===== src/rtl/multicycle_control_unit.sv =====
// Multicycle control unit: decodes one handshaked instruction and sequences the iterative MUL/DIV ALU.
// Optional macro CU_ILLEGAL_TRAP_EN adds the IllegalOp trap output for unused opcodes.
module multicycle_control_unit #(
  parameter int OP_L     = 3,
  parameter int P        = 0,
  parameter int MAX_WAIT = 32
) (
  input  logic            Clock_i,
  input  logic            Reset_i,
  input  logic            InstrValid_i,
  output logic            InstrReady_o,
  input  logic [OP_L-1:0] Opcode_i,
  output logic            ALUStart_o,
  input  logic            ALUDone_i,
  output logic [P:0]      ALUOpcode_o,
  output logic            UseImmediate_o,
  output logic            LoadUpperImmediate_o,
  output logic            WriteBack_o,
  output logic            UpdateFlags_o,
  output logic            Busy_o,
  output logic            Timeout_o
`ifdef CU_ILLEGAL_TRAP_EN
  ,
  output logic            IllegalOp_o
`endif
);

  localparam int CNT_W = $clog2(MAX_WAIT) + 1;
  localparam logic [CNT_W-1:0] WAIT_LIMIT = CNT_W'(MAX_WAIT - 2);

  typedef enum logic [1:0] {IDLE, ISSUE, WAIT, COMMIT} state_e;
  typedef enum logic [1:0] {CLS_NOP, CLS_ALU, CLS_LUI} class_e;

  state_e           state_q, state_d;
  logic [CNT_W-1:0] waitCnt_q, waitCnt_d;
  logic             abort_d;
  logic             accept;
  class_e           decClass;
  logic [P:0]       decAluOp;
  logic             decUseImm;

  assign accept = InstrValid_i & InstrReady_o;

  always_comb begin
    decClass  = CLS_NOP;
    decAluOp  = '0;
    decUseImm = 1'b0;
    if (Opcode_i == OP_L'(7)) begin
      decClass = CLS_ALU;
      decAluOp = (P+1)'(1);
    end else if (Opcode_i == OP_L'(0)) begin
      decClass = CLS_ALU;
    end else if (Opcode_i == OP_L'(1)) begin
      decClass  = CLS_ALU;
      decAluOp  = (P+1)'(1);
      decUseImm = 1'b1;
    end else if (Opcode_i == OP_L'(2)) begin
      decClass  = CLS_ALU;
      decUseImm = 1'b1;
    end else if (Opcode_i == OP_L'(3)) begin
      decClass = CLS_LUI;
    end
  end

  // The watchdog aborts on the edge where the counter would reach MAX_WAIT-1; ALUDone on that edge wins.
  always_comb begin
    state_d   = state_q;
    waitCnt_d = waitCnt_q;
    abort_d   = 1'b0;
    case (state_q)
      IDLE: begin
        if (accept) begin
          state_d = (decClass == CLS_ALU) ? ISSUE : COMMIT;
        end
      end
      ISSUE: begin
        state_d   = WAIT;
        waitCnt_d = '0;
      end
      WAIT: begin
        if (ALUDone_i) begin
          state_d = COMMIT;
        end else begin
          waitCnt_d = waitCnt_q + CNT_W'(1);
          if (waitCnt_q == WAIT_LIMIT) begin
            state_d = COMMIT;
            abort_d = 1'b1;
          end
        end
      end
      COMMIT: begin
        state_d = IDLE;
      end
      default: begin
        state_d = IDLE;
      end
    endcase
  end

  // Outputs are registered from the next state so each one lines up with the cycle of that state.
  always_ff @(posedge Clock_i) begin
    if (Reset_i) begin
      state_q              <= IDLE;
      waitCnt_q            <= '0;
      InstrReady_o         <= 1'b1;
      Busy_o               <= 1'b0;
      ALUStart_o           <= 1'b0;
      ALUOpcode_o          <= '0;
      UseImmediate_o       <= 1'b0;
      LoadUpperImmediate_o <= 1'b0;
      WriteBack_o          <= 1'b0;
      UpdateFlags_o        <= 1'b0;
      Timeout_o            <= 1'b0;
`ifdef CU_ILLEGAL_TRAP_EN
      IllegalOp_o          <= 1'b0;
`endif
    end else begin
      state_q              <= state_d;
      waitCnt_q            <= waitCnt_d;
      InstrReady_o         <= (state_d == IDLE);
      Busy_o               <= (state_d != IDLE);
      ALUStart_o           <= (state_d == ISSUE);
      LoadUpperImmediate_o <= 1'b0;
      WriteBack_o          <= 1'b0;
      UpdateFlags_o        <= 1'b0;
      Timeout_o            <= 1'b0;
`ifdef CU_ILLEGAL_TRAP_EN
      IllegalOp_o          <= 1'b0;
`endif
      if (state_q == IDLE && accept) begin
        if (decClass == CLS_ALU) begin
          ALUOpcode_o    <= decAluOp;
          UseImmediate_o <= decUseImm;
        end else begin
          ALUOpcode_o    <= '0;
          UseImmediate_o <= 1'b0;
        end
        if (decClass == CLS_LUI) begin
          WriteBack_o          <= 1'b1;
          LoadUpperImmediate_o <= 1'b1;
        end
`ifdef CU_ILLEGAL_TRAP_EN
        if (decClass == CLS_NOP) begin
          IllegalOp_o <= 1'b1;
        end
`endif
      end
      if (state_q == WAIT && state_d == COMMIT) begin
        WriteBack_o   <= ~abort_d;
        UpdateFlags_o <= ~abort_d;
        Timeout_o     <= abort_d;
      end
      if (state_d == IDLE) begin
        ALUOpcode_o    <= '0;
        UseImmediate_o <= 1'b0;
      end
    end
  end

endmodule


===== config.mk =====
export PLATFORM = asap7
export DESIGN_NAME = multicycle_control_unit
export DESIGN_NICKNAME = d
export VERILOG_FILES = /design/src/rtl/multicycle_control_unit.sv
export SDC_FILE = /design/constraint.sdc
export NUM_CORES = 1
export LEC_CHECK = 0
export BUFFER_PORTS_ARGS = -buffer_cell BUFx4_ASAP7_75t_R
export CORE_MARGIN = 2.5
export CORE_UTILIZATION = 44
export CORNER = BC
export CTS_CLUSTER_DIAMETER = 8
export CTS_CLUSTER_SIZE = 12
export DETAILED_ROUTE_END_ITERATION = 10
export MAX_ROUTING_LAYER = M5
export PLACE_DENSITY = 0.67
export SYNTH_ARGS = -nofsm -noshare
export SYNTH_HDL_FRONTEND = slang
export SYNTH_SLANG_ARGS = --single-unit

===== constraint.sdc =====
# times in ps, capacitances in fF
create_clock -name Clock_i -period 170 [get_ports Clock_i]
set_input_delay 17 -clock Clock_i [delete_from_list [all_inputs] [get_ports Clock_i]]
set_output_delay 17 -clock Clock_i [all_outputs]
set_load 0.5 [all_outputs]

==> run_results.csv, run 1 <==
group,metric,value,unit
status,status,"completed",
yosys,synth_top_area_share,44.7,%
floorplanning,initial_core_util,48.7,%
hold_path,min_from,"ALUDone_i",
floorplanning,die_area,100,sq um
timing,setup_viol,0,
setup_path,critical_path.n_buffers_inverters,2,
setup_path,regToRegStartpoint,"state_q[1]$_SDFF_PP0_",
global_route,grt.total_usage,3.02,%
clock_tree,cts_hold_buffers,0,
drt,wl_m2,79,um
clock_tree,postCtsResizedCells,0,
clock_tree,cts_buffer_depth,2,
timing,clock_period_minus_final_worst_setup_slack,161,ps
clock_tree,clock_sinks,17,
setup_path,timing.critical_path.from,"state_q[1]$_SDFF_PP0_",
yosys,number_of_register_bits_inferred_by_synthesis,17,
finish,num_antenna_cells,0,
drt,route.detailed.drc,0,
yosys,post_synth_main_area_contributors,"DFFHQNx1_ASAP7_75t_R, XNOR2x2_ASAP7_75t_R, AND3x1_ASAP7_75t_R",
power,leakage,0.00930,uW
place,place.gp.congestion,0.504,
setup_path,crit_path_max_fanout,6,
power,vdd_drop_max,7.64,mV
yosys,synth.cell_area,11.1,sq um
place,port_buffers,15,
global_route,grt-ovfl-total,0,
timing,rsz0062_at_grt,"no",
clock_tree,postCtsSetupBuffers,0,
clock_tree,clk_pin_slew,21,ps
setup_path,ff2ff_setup_slack,9,ps
yosys,synth.avg_cell_area,0.132,sq um
place,dpl.hpwl,151,um
setup_path,critical_path.slowest_cell,"DFFHQNx1_ASAP7_75t_R",
finish,fill_cell_instance_count_of_the_final_layout,127,
timing,worst_slew_pin_slew,44.5,ps
yosys,yosys.area.top_type,"DFFHQNx1_ASAP7_75t_R",
timing,max_freq,6.20,GHz
drt,detail_route.vias_per_cell,5.02,
global_route,grt_max_degree,10,
drt,drt_iter0_markers,6,
drt,drt_total_wl,176,um
finish,final_net_count,114,
clock_tree,clock_tree_root,"BUFx2_ASAP7_75t_R",
setup_path,worst-endpoint-required,195,ps
clock_tree,clkLatencyLatePin,32,ps
timing,hold_viol_final,0,
floorplanning,die_h,10.0,um
timing,finalMaxSlewViolations,0,
timing,fin_tns_setup,0,ps
floorplanning,placeableCoreArea,22.8,sq um
timing,post-route-period-util,94.8,%
timing,fin_worst_skew,2.46,ps
drt,final_antenna_net_count,0,
yosys,postSynthCellCount,84,
setup_path,arrival_time_worst_endpoint,186,ps
finish,area_growth,27.5,%
place,dpl.cell_count,136,
drt,drt_pass1_iterations,2,
clock_tree,tritoncts.num_buffers,3,
power,pwr_density_cell,25700,nW/um^2
setup_path,worstPathCellList,"INVx2 > OR4x1 > AO21x1 > INVx4 > AND2x4",
drt,route.detailed.wl_per_inst,1.26,um
drt,m3_length,66,um
global_route,grt_pass1_wl,292,um
finish,stdcell_count,140,
job,drv_cap,0,
setup_path,timing.critical_path.max_delay_family,"simple AND/OR/NAND/NOR gates",
drt,vias,703,
setup_path,slowest_delay,48,ps
yosys,yosys_warnings,1,
floorplanning,io-pin-count,16,
global_route,grt_pass1_vias,670,
hold_path,hold_path_class,"input pin to flop",
yosys,mappedNetlistNets,91,
floorplanning,fp.dieW,10.0,um
setup_path,worstSetupEndpointType,"flop",
yosys,ys_types,23,
yosys,yosysSeqAreaShare,44.7,%
setup_path,timing.setup.critical_path_class,"flop to flop",
setup_path,cp-start-kind,"flop",
timing,relSlewSlack,86.1,%
clock_tree,cts-htree-levels,1,
finish,share_of_layout_cells_above_drive_strength_1,47.2,%
floorplanning,floorplan.rows,17,
clock_tree,cts_tree,"built",
drt,route.m4.wl,20,um
==> worst paths after layout <==
kind,to,depth (start not counted)
setup / recovery,ALUOpcode_o$_SDFFE_PP0P_,5
hold / removal,UpdateFlags_o$_SDFF_PP0_,2
setup reg to reg,ALUOpcode_o$_SDFFE_PP0P_,5
hold reg to reg,waitCnt_q[3]$_SDFFE_PP0P_,1
==> sequential cells by signal, summed over array words and instances (netlist names) <==
register and cells:
state_q 2, UseImmediate_o 1, ALUOpcode_o 1, WriteBack_o 1
Timeout_o 1, ALUStart_o 1, LoadUpperImmediate_o 1, InstrReady_o 1
UpdateFlags_o 1, waitCnt_q 6, Busy_o 1
==> cells in the mapped netlist (all sizes together) <==
library cell	instances
AND3	8
XNOR2	5
OAI21	4
XOR2	1
AND2	7
NAND2	1
OR2	1
OR4	1
OR3	4
OA211	4
OA21	3
NOR2	3
AOI21	2
AND4	2
DFFHQN	17
INV	17
BUF	1
AO21	3
==> metrics by stage <==
stage / hold slack [ps] / setup WS, ps / total power, uW / util, % / cell area, sq um
floorplan: 20.5 / 6.25 / 265 / - / 11.1
global placement: 35.9 / 6.67 / 295 / 60.7 / 13.9
detailed placement: 36.1 / 7.55 / 295 / 60.7 / 13.9
CTS: 3.02 / 8.71 / 367 / 62.0 / 14.1
global route: 1.51 / 3.41 / 378 / 62.0 / 14.1
finish: 3.70 / 8.81 / 364 / 62.0 / 14.1
==> placed cells by master (no fill, tap or decap), drive strengths merged <==
master and instances:
AND3 8, AND4 2, AND2 7, DFFHQN 17, XNOR2 5, INV 17, OAI21 4, NAND2 1
AOI21 2, OA21 3, OR2 1, NOR2 3, OR4 1, XOR2 1, BUF 23, OR3 4
OA211 4, AO21 3
==> kinds of logic after synthesis <==
kind of cell	after synthesis	share of synthesized area, %
xor+xnor	6	8.67
simple gates	27	22.5
buf+inv	18	8.54
compound gates	16	15.6
flops	17	44.7
==> final cells by class <==
type | count | area, sq um | area share (%)
clock buffers | 4 | 0.292 | 2.06
flip-flops and latches | 17 | 4.96 | 35.1
repair buffers | 19 | 1.88 | 13.3
inverters | 17 | 0.831 | 5.88
multi-input cells | 49 | 5.19 | 36.7
well taps | 34 | 0.991 | 7.01
==> metal layers <==
layer | track usage (%) | vias to the layer above | share of wire (%)
M7 | - | - | 0
M1 | - | 315 | -
M5 | 1.30 | 0 | 5.7
M3 | 3.44 | 36 | 38
M2 | 5.20 | 340 | 45
M6 | - | 0 | 0
M4 | 1.65 | 12 | 11
==> power breakdown <==
part | internal, uW | switching (uW) | leakage [uW]
logic | 57.3 | 48.2 | 0.00636
registers | 173 | 8.67 | 0.00276
clock network | 31.4 | 45.1 | 0.000174
total | 262 | 102 | 0.00930
Power figures use the tool's default switching activity.
==> inputs of run 2 (changes only) <==
- CORE_UTILIZATION: 44 -> 45
- PLACE_DENSITY: 0.67 -> 0.68
==> run 2 against run 1 <==
  * Final area up 0.62%
  * Critical path depth did not move
  * Via count is 4.1% higher
  * Hold slack got worse by 0.11 ps
  * First-iteration DRC count is 33% higher
  * Register-to-register slack gained 4 ps
  * Flip-flop and latch count unchanged
  * Clock power increased by 0.7%
  * Wire length rose by 8.5%
  * Worst setup slack better by 3.7 ps
==> run_results.csv, run 2 (same netlist as run 1, synthesis figures left out) <==
group,metric,value,unit
drt,top_layer,"M5",
job,drv_cap,0,
clock_tree,clk_pin_slew,20,ps
global_route,grt-ovfl-total,0,
power,sw_frac_of_total,28.2,%
finish,layout.core_utilization,63.1,%
floorplanning,placeableCoreArea,22.6,sq um
timing,max_freq,6.35,GHz
clock_tree,tritoncts.num_buffers,3,
timing,fin_tns_setup,0,ps
clock_tree,cts-htree-levels,1,
clock_tree,clock_sinks,17,
drt,route.detailed.drc,0,
setup_path,worstPathCellList,"BUFx3 > AND4x1 > AO21x1 > OA211x2 > OA211x2",
finish,mostFrequentLayoutCell,"DFFHQNx1_ASAP7_75t_R",
drt,route.detailed.wl_per_inst,1.35,um
floorplanning,fp.dieW,9.97,um
power,pwr_density_cell,25700,nW/um^2
power,clockPowerShare,21.1,%
timing,worst_slew_pin_slew,45.1,ps
drt,final_antenna_net_count,0,
drt,drt_pass1_iterations,4,
drt,route.m4.wl,15,um
finish,num_antenna_cells,0,
finish,layout_common_cells,"DFFHQNx1_ASAP7_75t_R, BUFx4_ASAP7_75t_R, INVx1_ASAP7_75t_R",
timing,hold_viol_final,0,
global_route,grt_max_degree,10,
timing,post-route-period-util,92.7,%
timing,fin_worst_hold_slack,3.59,ps
timing,fin_worst_skew,2.33,ps
timing,relSlewSlack,85.9,%
floorplanning,die_h,9.97,um
clock_tree,clkLatencyLatePin,32,ps
setup_path,timing.setup.critical_path_class,"flop to flop",
power,seqPwrFrac,49.9,%
drt,vias,732,
setup_path,worstSetupEndpointType,"flop",
clock_tree,postCtsResizedCells,0,
power,p_sw,103,uW
floorplanning,initial_core_util,49.2,%
finish,largest_register_ffs,6,
place,place.gp.congestion,0.512,
drt,m3_length,88,um
clock_tree,postCtsSetupBuffers,0,
clock_tree,cts_tree,"built",
finish,area_growth,28.3,%
global_route,grt_pass1_vias,789,
place,dpl.hpwl,165,um
finish,share_of_layout_cells_above_drive_strength_1,47.7,%
finish,largest_register,"waitCnt_q",
timing,setup_viol,0,
power,vdd_drop_max,8.16,mV
drt,drt_total_wl,191,um
setup_path,crit_path_max_fanout,5,
floorplanning,floorplan.rows,17,
setup_path,critical_path.slowest_cell,"DFFHQNx1_ASAP7_75t_R",
setup_path,worst-endpoint-required,197,ps
power,combPwrFrac,29.0,%
finish,largest_registers_ranked_by_flip_flop_count,"waitCnt_q: 6 flops, state_q: 2 flops",
timing,finalMaxSlewViolations,0,
finish,final_net_count,115,
drt,detail_route.vias_per_cell,5.19,
drt,drt_iter0_markers,8,
clock_tree,cts_buffer_depth,2,
floorplanning,io-pin-count,16,
setup_path,cp-start-kind,"flop",
global_route,grt_pass1_wl,324,um
place,port_buffers,15,
setup_path,slowest_delay,47,ps
clock_tree,clock_tree_root,"BUFx2_ASAP7_75t_R",
floorplanning,die_area,99.3,sq um
timing,clock_period_minus_final_worst_setup_slack,158,ps
status,status,"completed",
power,leakage,0.00946,uW
timing,rsz0062_at_grt,"no",
place,dpl_cell_area,13.9,sq um
finish,finish.instance_area,14.2,sq um
global_route,grt.total_usage,3.28,%
setup_path,arrival_time_worst_endpoint,184,ps
drt,wl_m2,73,um
clock_tree,cts_hold_buffers,0,
hold_path,hold_path_class,"input pin to flop",
power,internal_power,262,uW
setup_path,cp_common_cell,"OA211x2_ASAP7_75t_R",
==> run 2: cell types whose count changed in the layout (fill, tap and decap cells not counted) <==
cell,before,now
BUFx3_ASAP7_75t_R,4,5
==> run 2: worst max-delay path: cells and delay by family, from the launching register on <==
kind / cells / cell delay (ps)
compound gates: 3 / 54
flops: 1 / 47
simple gates: 1 / 31
buf+inv: 1 / 20
==> run 2: cell type report <==
cell class	instances	area [sq um]
fillers	130	8.33
repair buffers	20	1.97
inverters	17	0.831
multi-input cells	49	5.19
well taps	34	0.991
clock buffers	4	0.292
flip-flops and latches	17	4.96
==> run 2: path summary, 6_finish.rpt <==
path / from / to / slack (ps) / cells after the start
hold / removal: ALUDone_i / UpdateFlags_o$_SDFF_PP0_ / 4 / 2
setup reg to reg: state_q[0]$_SDFF_PP0_ / ALUStart_o$_SDFF_PP0_ / 12 / 5
setup / recovery: state_q[0]$_SDFF_PP0_ / ALUStart_o$_SDFF_PP0_ / 12 / 5
hold reg to reg: waitCnt_q[3]$_SDFFE_PP0P_ / waitCnt_q[3]$_SDFFE_PP0P_ / 37 / 1
==> run 2: power groups by stage <==
stage / registers (uW) / clock network, uW / logic, uW
CTS: 182 / 79.7 / 107
floorplan: 190 / 0 / 75.1
global route: 183 / 83.2 / 111
global placement: 188 / 0 / 106
finish: 182 / 77.0 / 106
detailed placement: 188 / 0 / 107
==> run 2: through the flow <==
stage,setup WS [ps],std cells,total power [uW]
floorplan,6.25,84,265
global placement,7.84,137,295
detailed placement,7.59,137,295
CTS,12.4,141,369
global route,7.64,141,377
finish,12.5,141,365
==> run 2: layer usage <==
layer,vias up,global-route usage [%]
M6,0,-
M1,317,-
M3,30,4.89
M7,-,-
M4,13,1.46
M2,372,4.73
M5,0,1.23
==> inputs of run 3 (changes only) <==
- CORE_UTILIZATION: 45 -> 30
- PLACE_DENSITY: 0.68 -> unset
==> run 3 against run 2 <==
  * Critical endpoint is now ALUOpcode_o$_SDFFE_PP0P_
  * Critical path type unchanged
  * Final cell count rose by 7.1%
  * Highest routed layer unchanged
  * Total power rose by 9.4%
  * Via count decreased by 0.14%
==> run_results.csv, run 3 (same netlist as run 1, synthesis figures left out) <==
group,metric,value,unit
hold_path,hold_path_class,"input pin to flop",
place,dpl_cell_area,14.3,sq um
drt,top_layer,"M5",
clock_tree,cts_tree,"built",
finish,largest_register_ffs,6,
power,vdd_drop_max,4.27,mV
finish,mostFrequentLayoutCell,"DFFHQNx1_ASAP7_75t_R",
drt,wl_m2,86,um
drt,final_antenna_net_count,0,
timing,fin_worst_skew,3.04,ps
timing,max_freq,6.12,GHz
place,port_buffers,15,
setup_path,worst-endpoint-required,198,ps
clock_tree,clock_sinks,17,
setup_path,timing.setup.critical_path_class,"flop to flop",
timing,finalMaxSlewViolations,0,
finish,num_antenna_cells,0,
finish,finish.instance_area,14.8,sq um
floorplanning,io-pin-count,16,
setup_path,arrival_time_worst_endpoint,192,ps
clock_tree,clk_pin_slew,23,ps
drt,drt_total_wl,193,um
clock_tree,cts_buffer_depth,2,
power,pwr_density_cell,27000,nW/um^2
global_route,grt_pass1_vias,681,
drt,detail_route.vias_per_cell,4.84,
clock_tree,clkLatencyLatePin,33,ps
drt,route.detailed.drc,0,
clock_tree,cts-htree-levels,1,
timing,hold_viol_final,0,
timing,clock_period_minus_final_worst_setup_slack,163,ps
finish,final_net_count,117,
global_route,grt_pass1_wl,329,um
floorplanning,initial_core_util,32.6,%
drt,drt_pass1_iterations,2,
finish,fill_cell_instance_count_of_the_final_layout,182,
drt,route.m4.wl,14,um
finish,area_growth,33.4,%
setup_path,cp-start-kind,"flop",
power,totalPowerFinal,400,uW
global_route,grt_max_degree,11,
finish,largest_registers_ranked_by_flip_flop_count,"waitCnt_q: 6 flops, state_q: 2 flops",
timing,worst_slew_pin_slew,41.5,ps
floorplanning,fp.dieW,11.1,um
clock_tree,clock_tree_root,"BUFx2_ASAP7_75t_R",
place,dpl.hpwl,165,um
finish,layout_common_cells,"DFFHQNx1_ASAP7_75t_R, BUFx4_ASAP7_75t_R, INVx1_ASAP7_75t_R",
status,status,"completed",
job,drv_cap,0,
finish,layout.core_utilization,43.5,%
floorplanning,floorplan.rows,21,
timing,layout_setup_ws,6.71,ps
timing,post-route-period-util,96.1,%
power,leakage,0.00979,uW
global_route,grt.total_usage,2.76,%
clock_tree,postCtsSetupBuffers,0,
finish,share_of_layout_cells_above_drive_strength_1,49.5,%
drt,m3_length,78,um
timing,fin_worst_hold_slack,5.20,ps
drt,route.detailed.wl_per_inst,1.28,um
setup_path,worstSetupEndpointType,"flop",
floorplanning,die_area,123,sq um
timing,relSlewSlack,87.0,%
setup_path,crit_path_max_fanout,7,
timing,setup_viol,0,
drt,drt_iter0_markers,10,
finish,largest_register,"waitCnt_q",
clock_tree,tritoncts.num_buffers,3,
floorplanning,die_h,11.1,um
floorplanning,placeableCoreArea,34.0,sq um
place,placement.setup.worst_slack,-1.04,ps
timing,rsz0062_at_grt,"no",
drt,vias,731,
place,place.gp.congestion,0.498,
global_route,grt-ovfl-total,0,
[run 3: cell type report]
type	instances	area [sq um]	share of cell area (%)
multi-input combinational	49	5.19	35.1
sequential	17	4.97	33.6
timing repair buffer	22	2.13	14.4
tap	42	1.22	8.28
inverter	17	0.831	5.62
clock buffer	4	0.452	3.05
[run 3: repair_timing]
action,4_1_cts,5_1_grt
gates resized for setup,0,1
endpoints found under the hold margin,0,1
hold buffers,0,1
endpoints found under the setup margin,0,2
[run 3: worst max-delay path, stage by stage (launching register included)]
cell and delay [ps]:
DFFHQNx2_ASAP7_75t_R 55, INVx2_ASAP7_75t_R 9, OR4x1_ASAP7_75t_R 37, AO21x1_ASAP7_75t_R 34
INVx4_ASAP7_75t_R 9, AND2x4_ASAP7_75t_R 13
[run 3: metal layers]
| metal | vias up | global-route usage (%) |
|---|---|---|
| M4 | 10 | 0.751 |
| M7 | - | - |
| M5 | 0 | 1.77 |
| M6 | 0 | - |
| M2 | 372 | 4.66 |
| M3 | 28 | 3.36 |
| M1 | 321 | - |
[run 3: per-stage QoR]
stage | TNS, ps | instances
2_1_floorplan | 0 | 84
3_3_place_gp | 0 | 146
3_5_place_dp | -1.04 | 146
4_1_cts | 0 | 150
5_1_grt | 0 | 151
6_report | 0 | 151
[run 3: path summary, 6_finish.rpt]
check | start | to | slack [ps] | cells after the start
hold / removal | Opcode_i[2] | LoadUpperImmediate_o$_SDFF_PP0_ | 5 | 3
setup / recovery | state_q[0]$_SDFF_PP0_ | ALUOpcode_o$_SDFFE_PP0P_ | 7 | 5
hold reg to reg | waitCnt_q[3]$_SDFFE_PP0P_ | waitCnt_q[3]$_SDFFE_PP0P_ | 37 | 1
setup reg to reg | state_q[0]$_SDFF_PP0_ | ALUOpcode_o$_SDFFE_PP0P_ | 7 | 5
[run 3: power by group]
group	internal (uW)	switching, uW
registers	174	11.3
clock network	63.5	48.3
logic	56.9	46.0
total	294	106
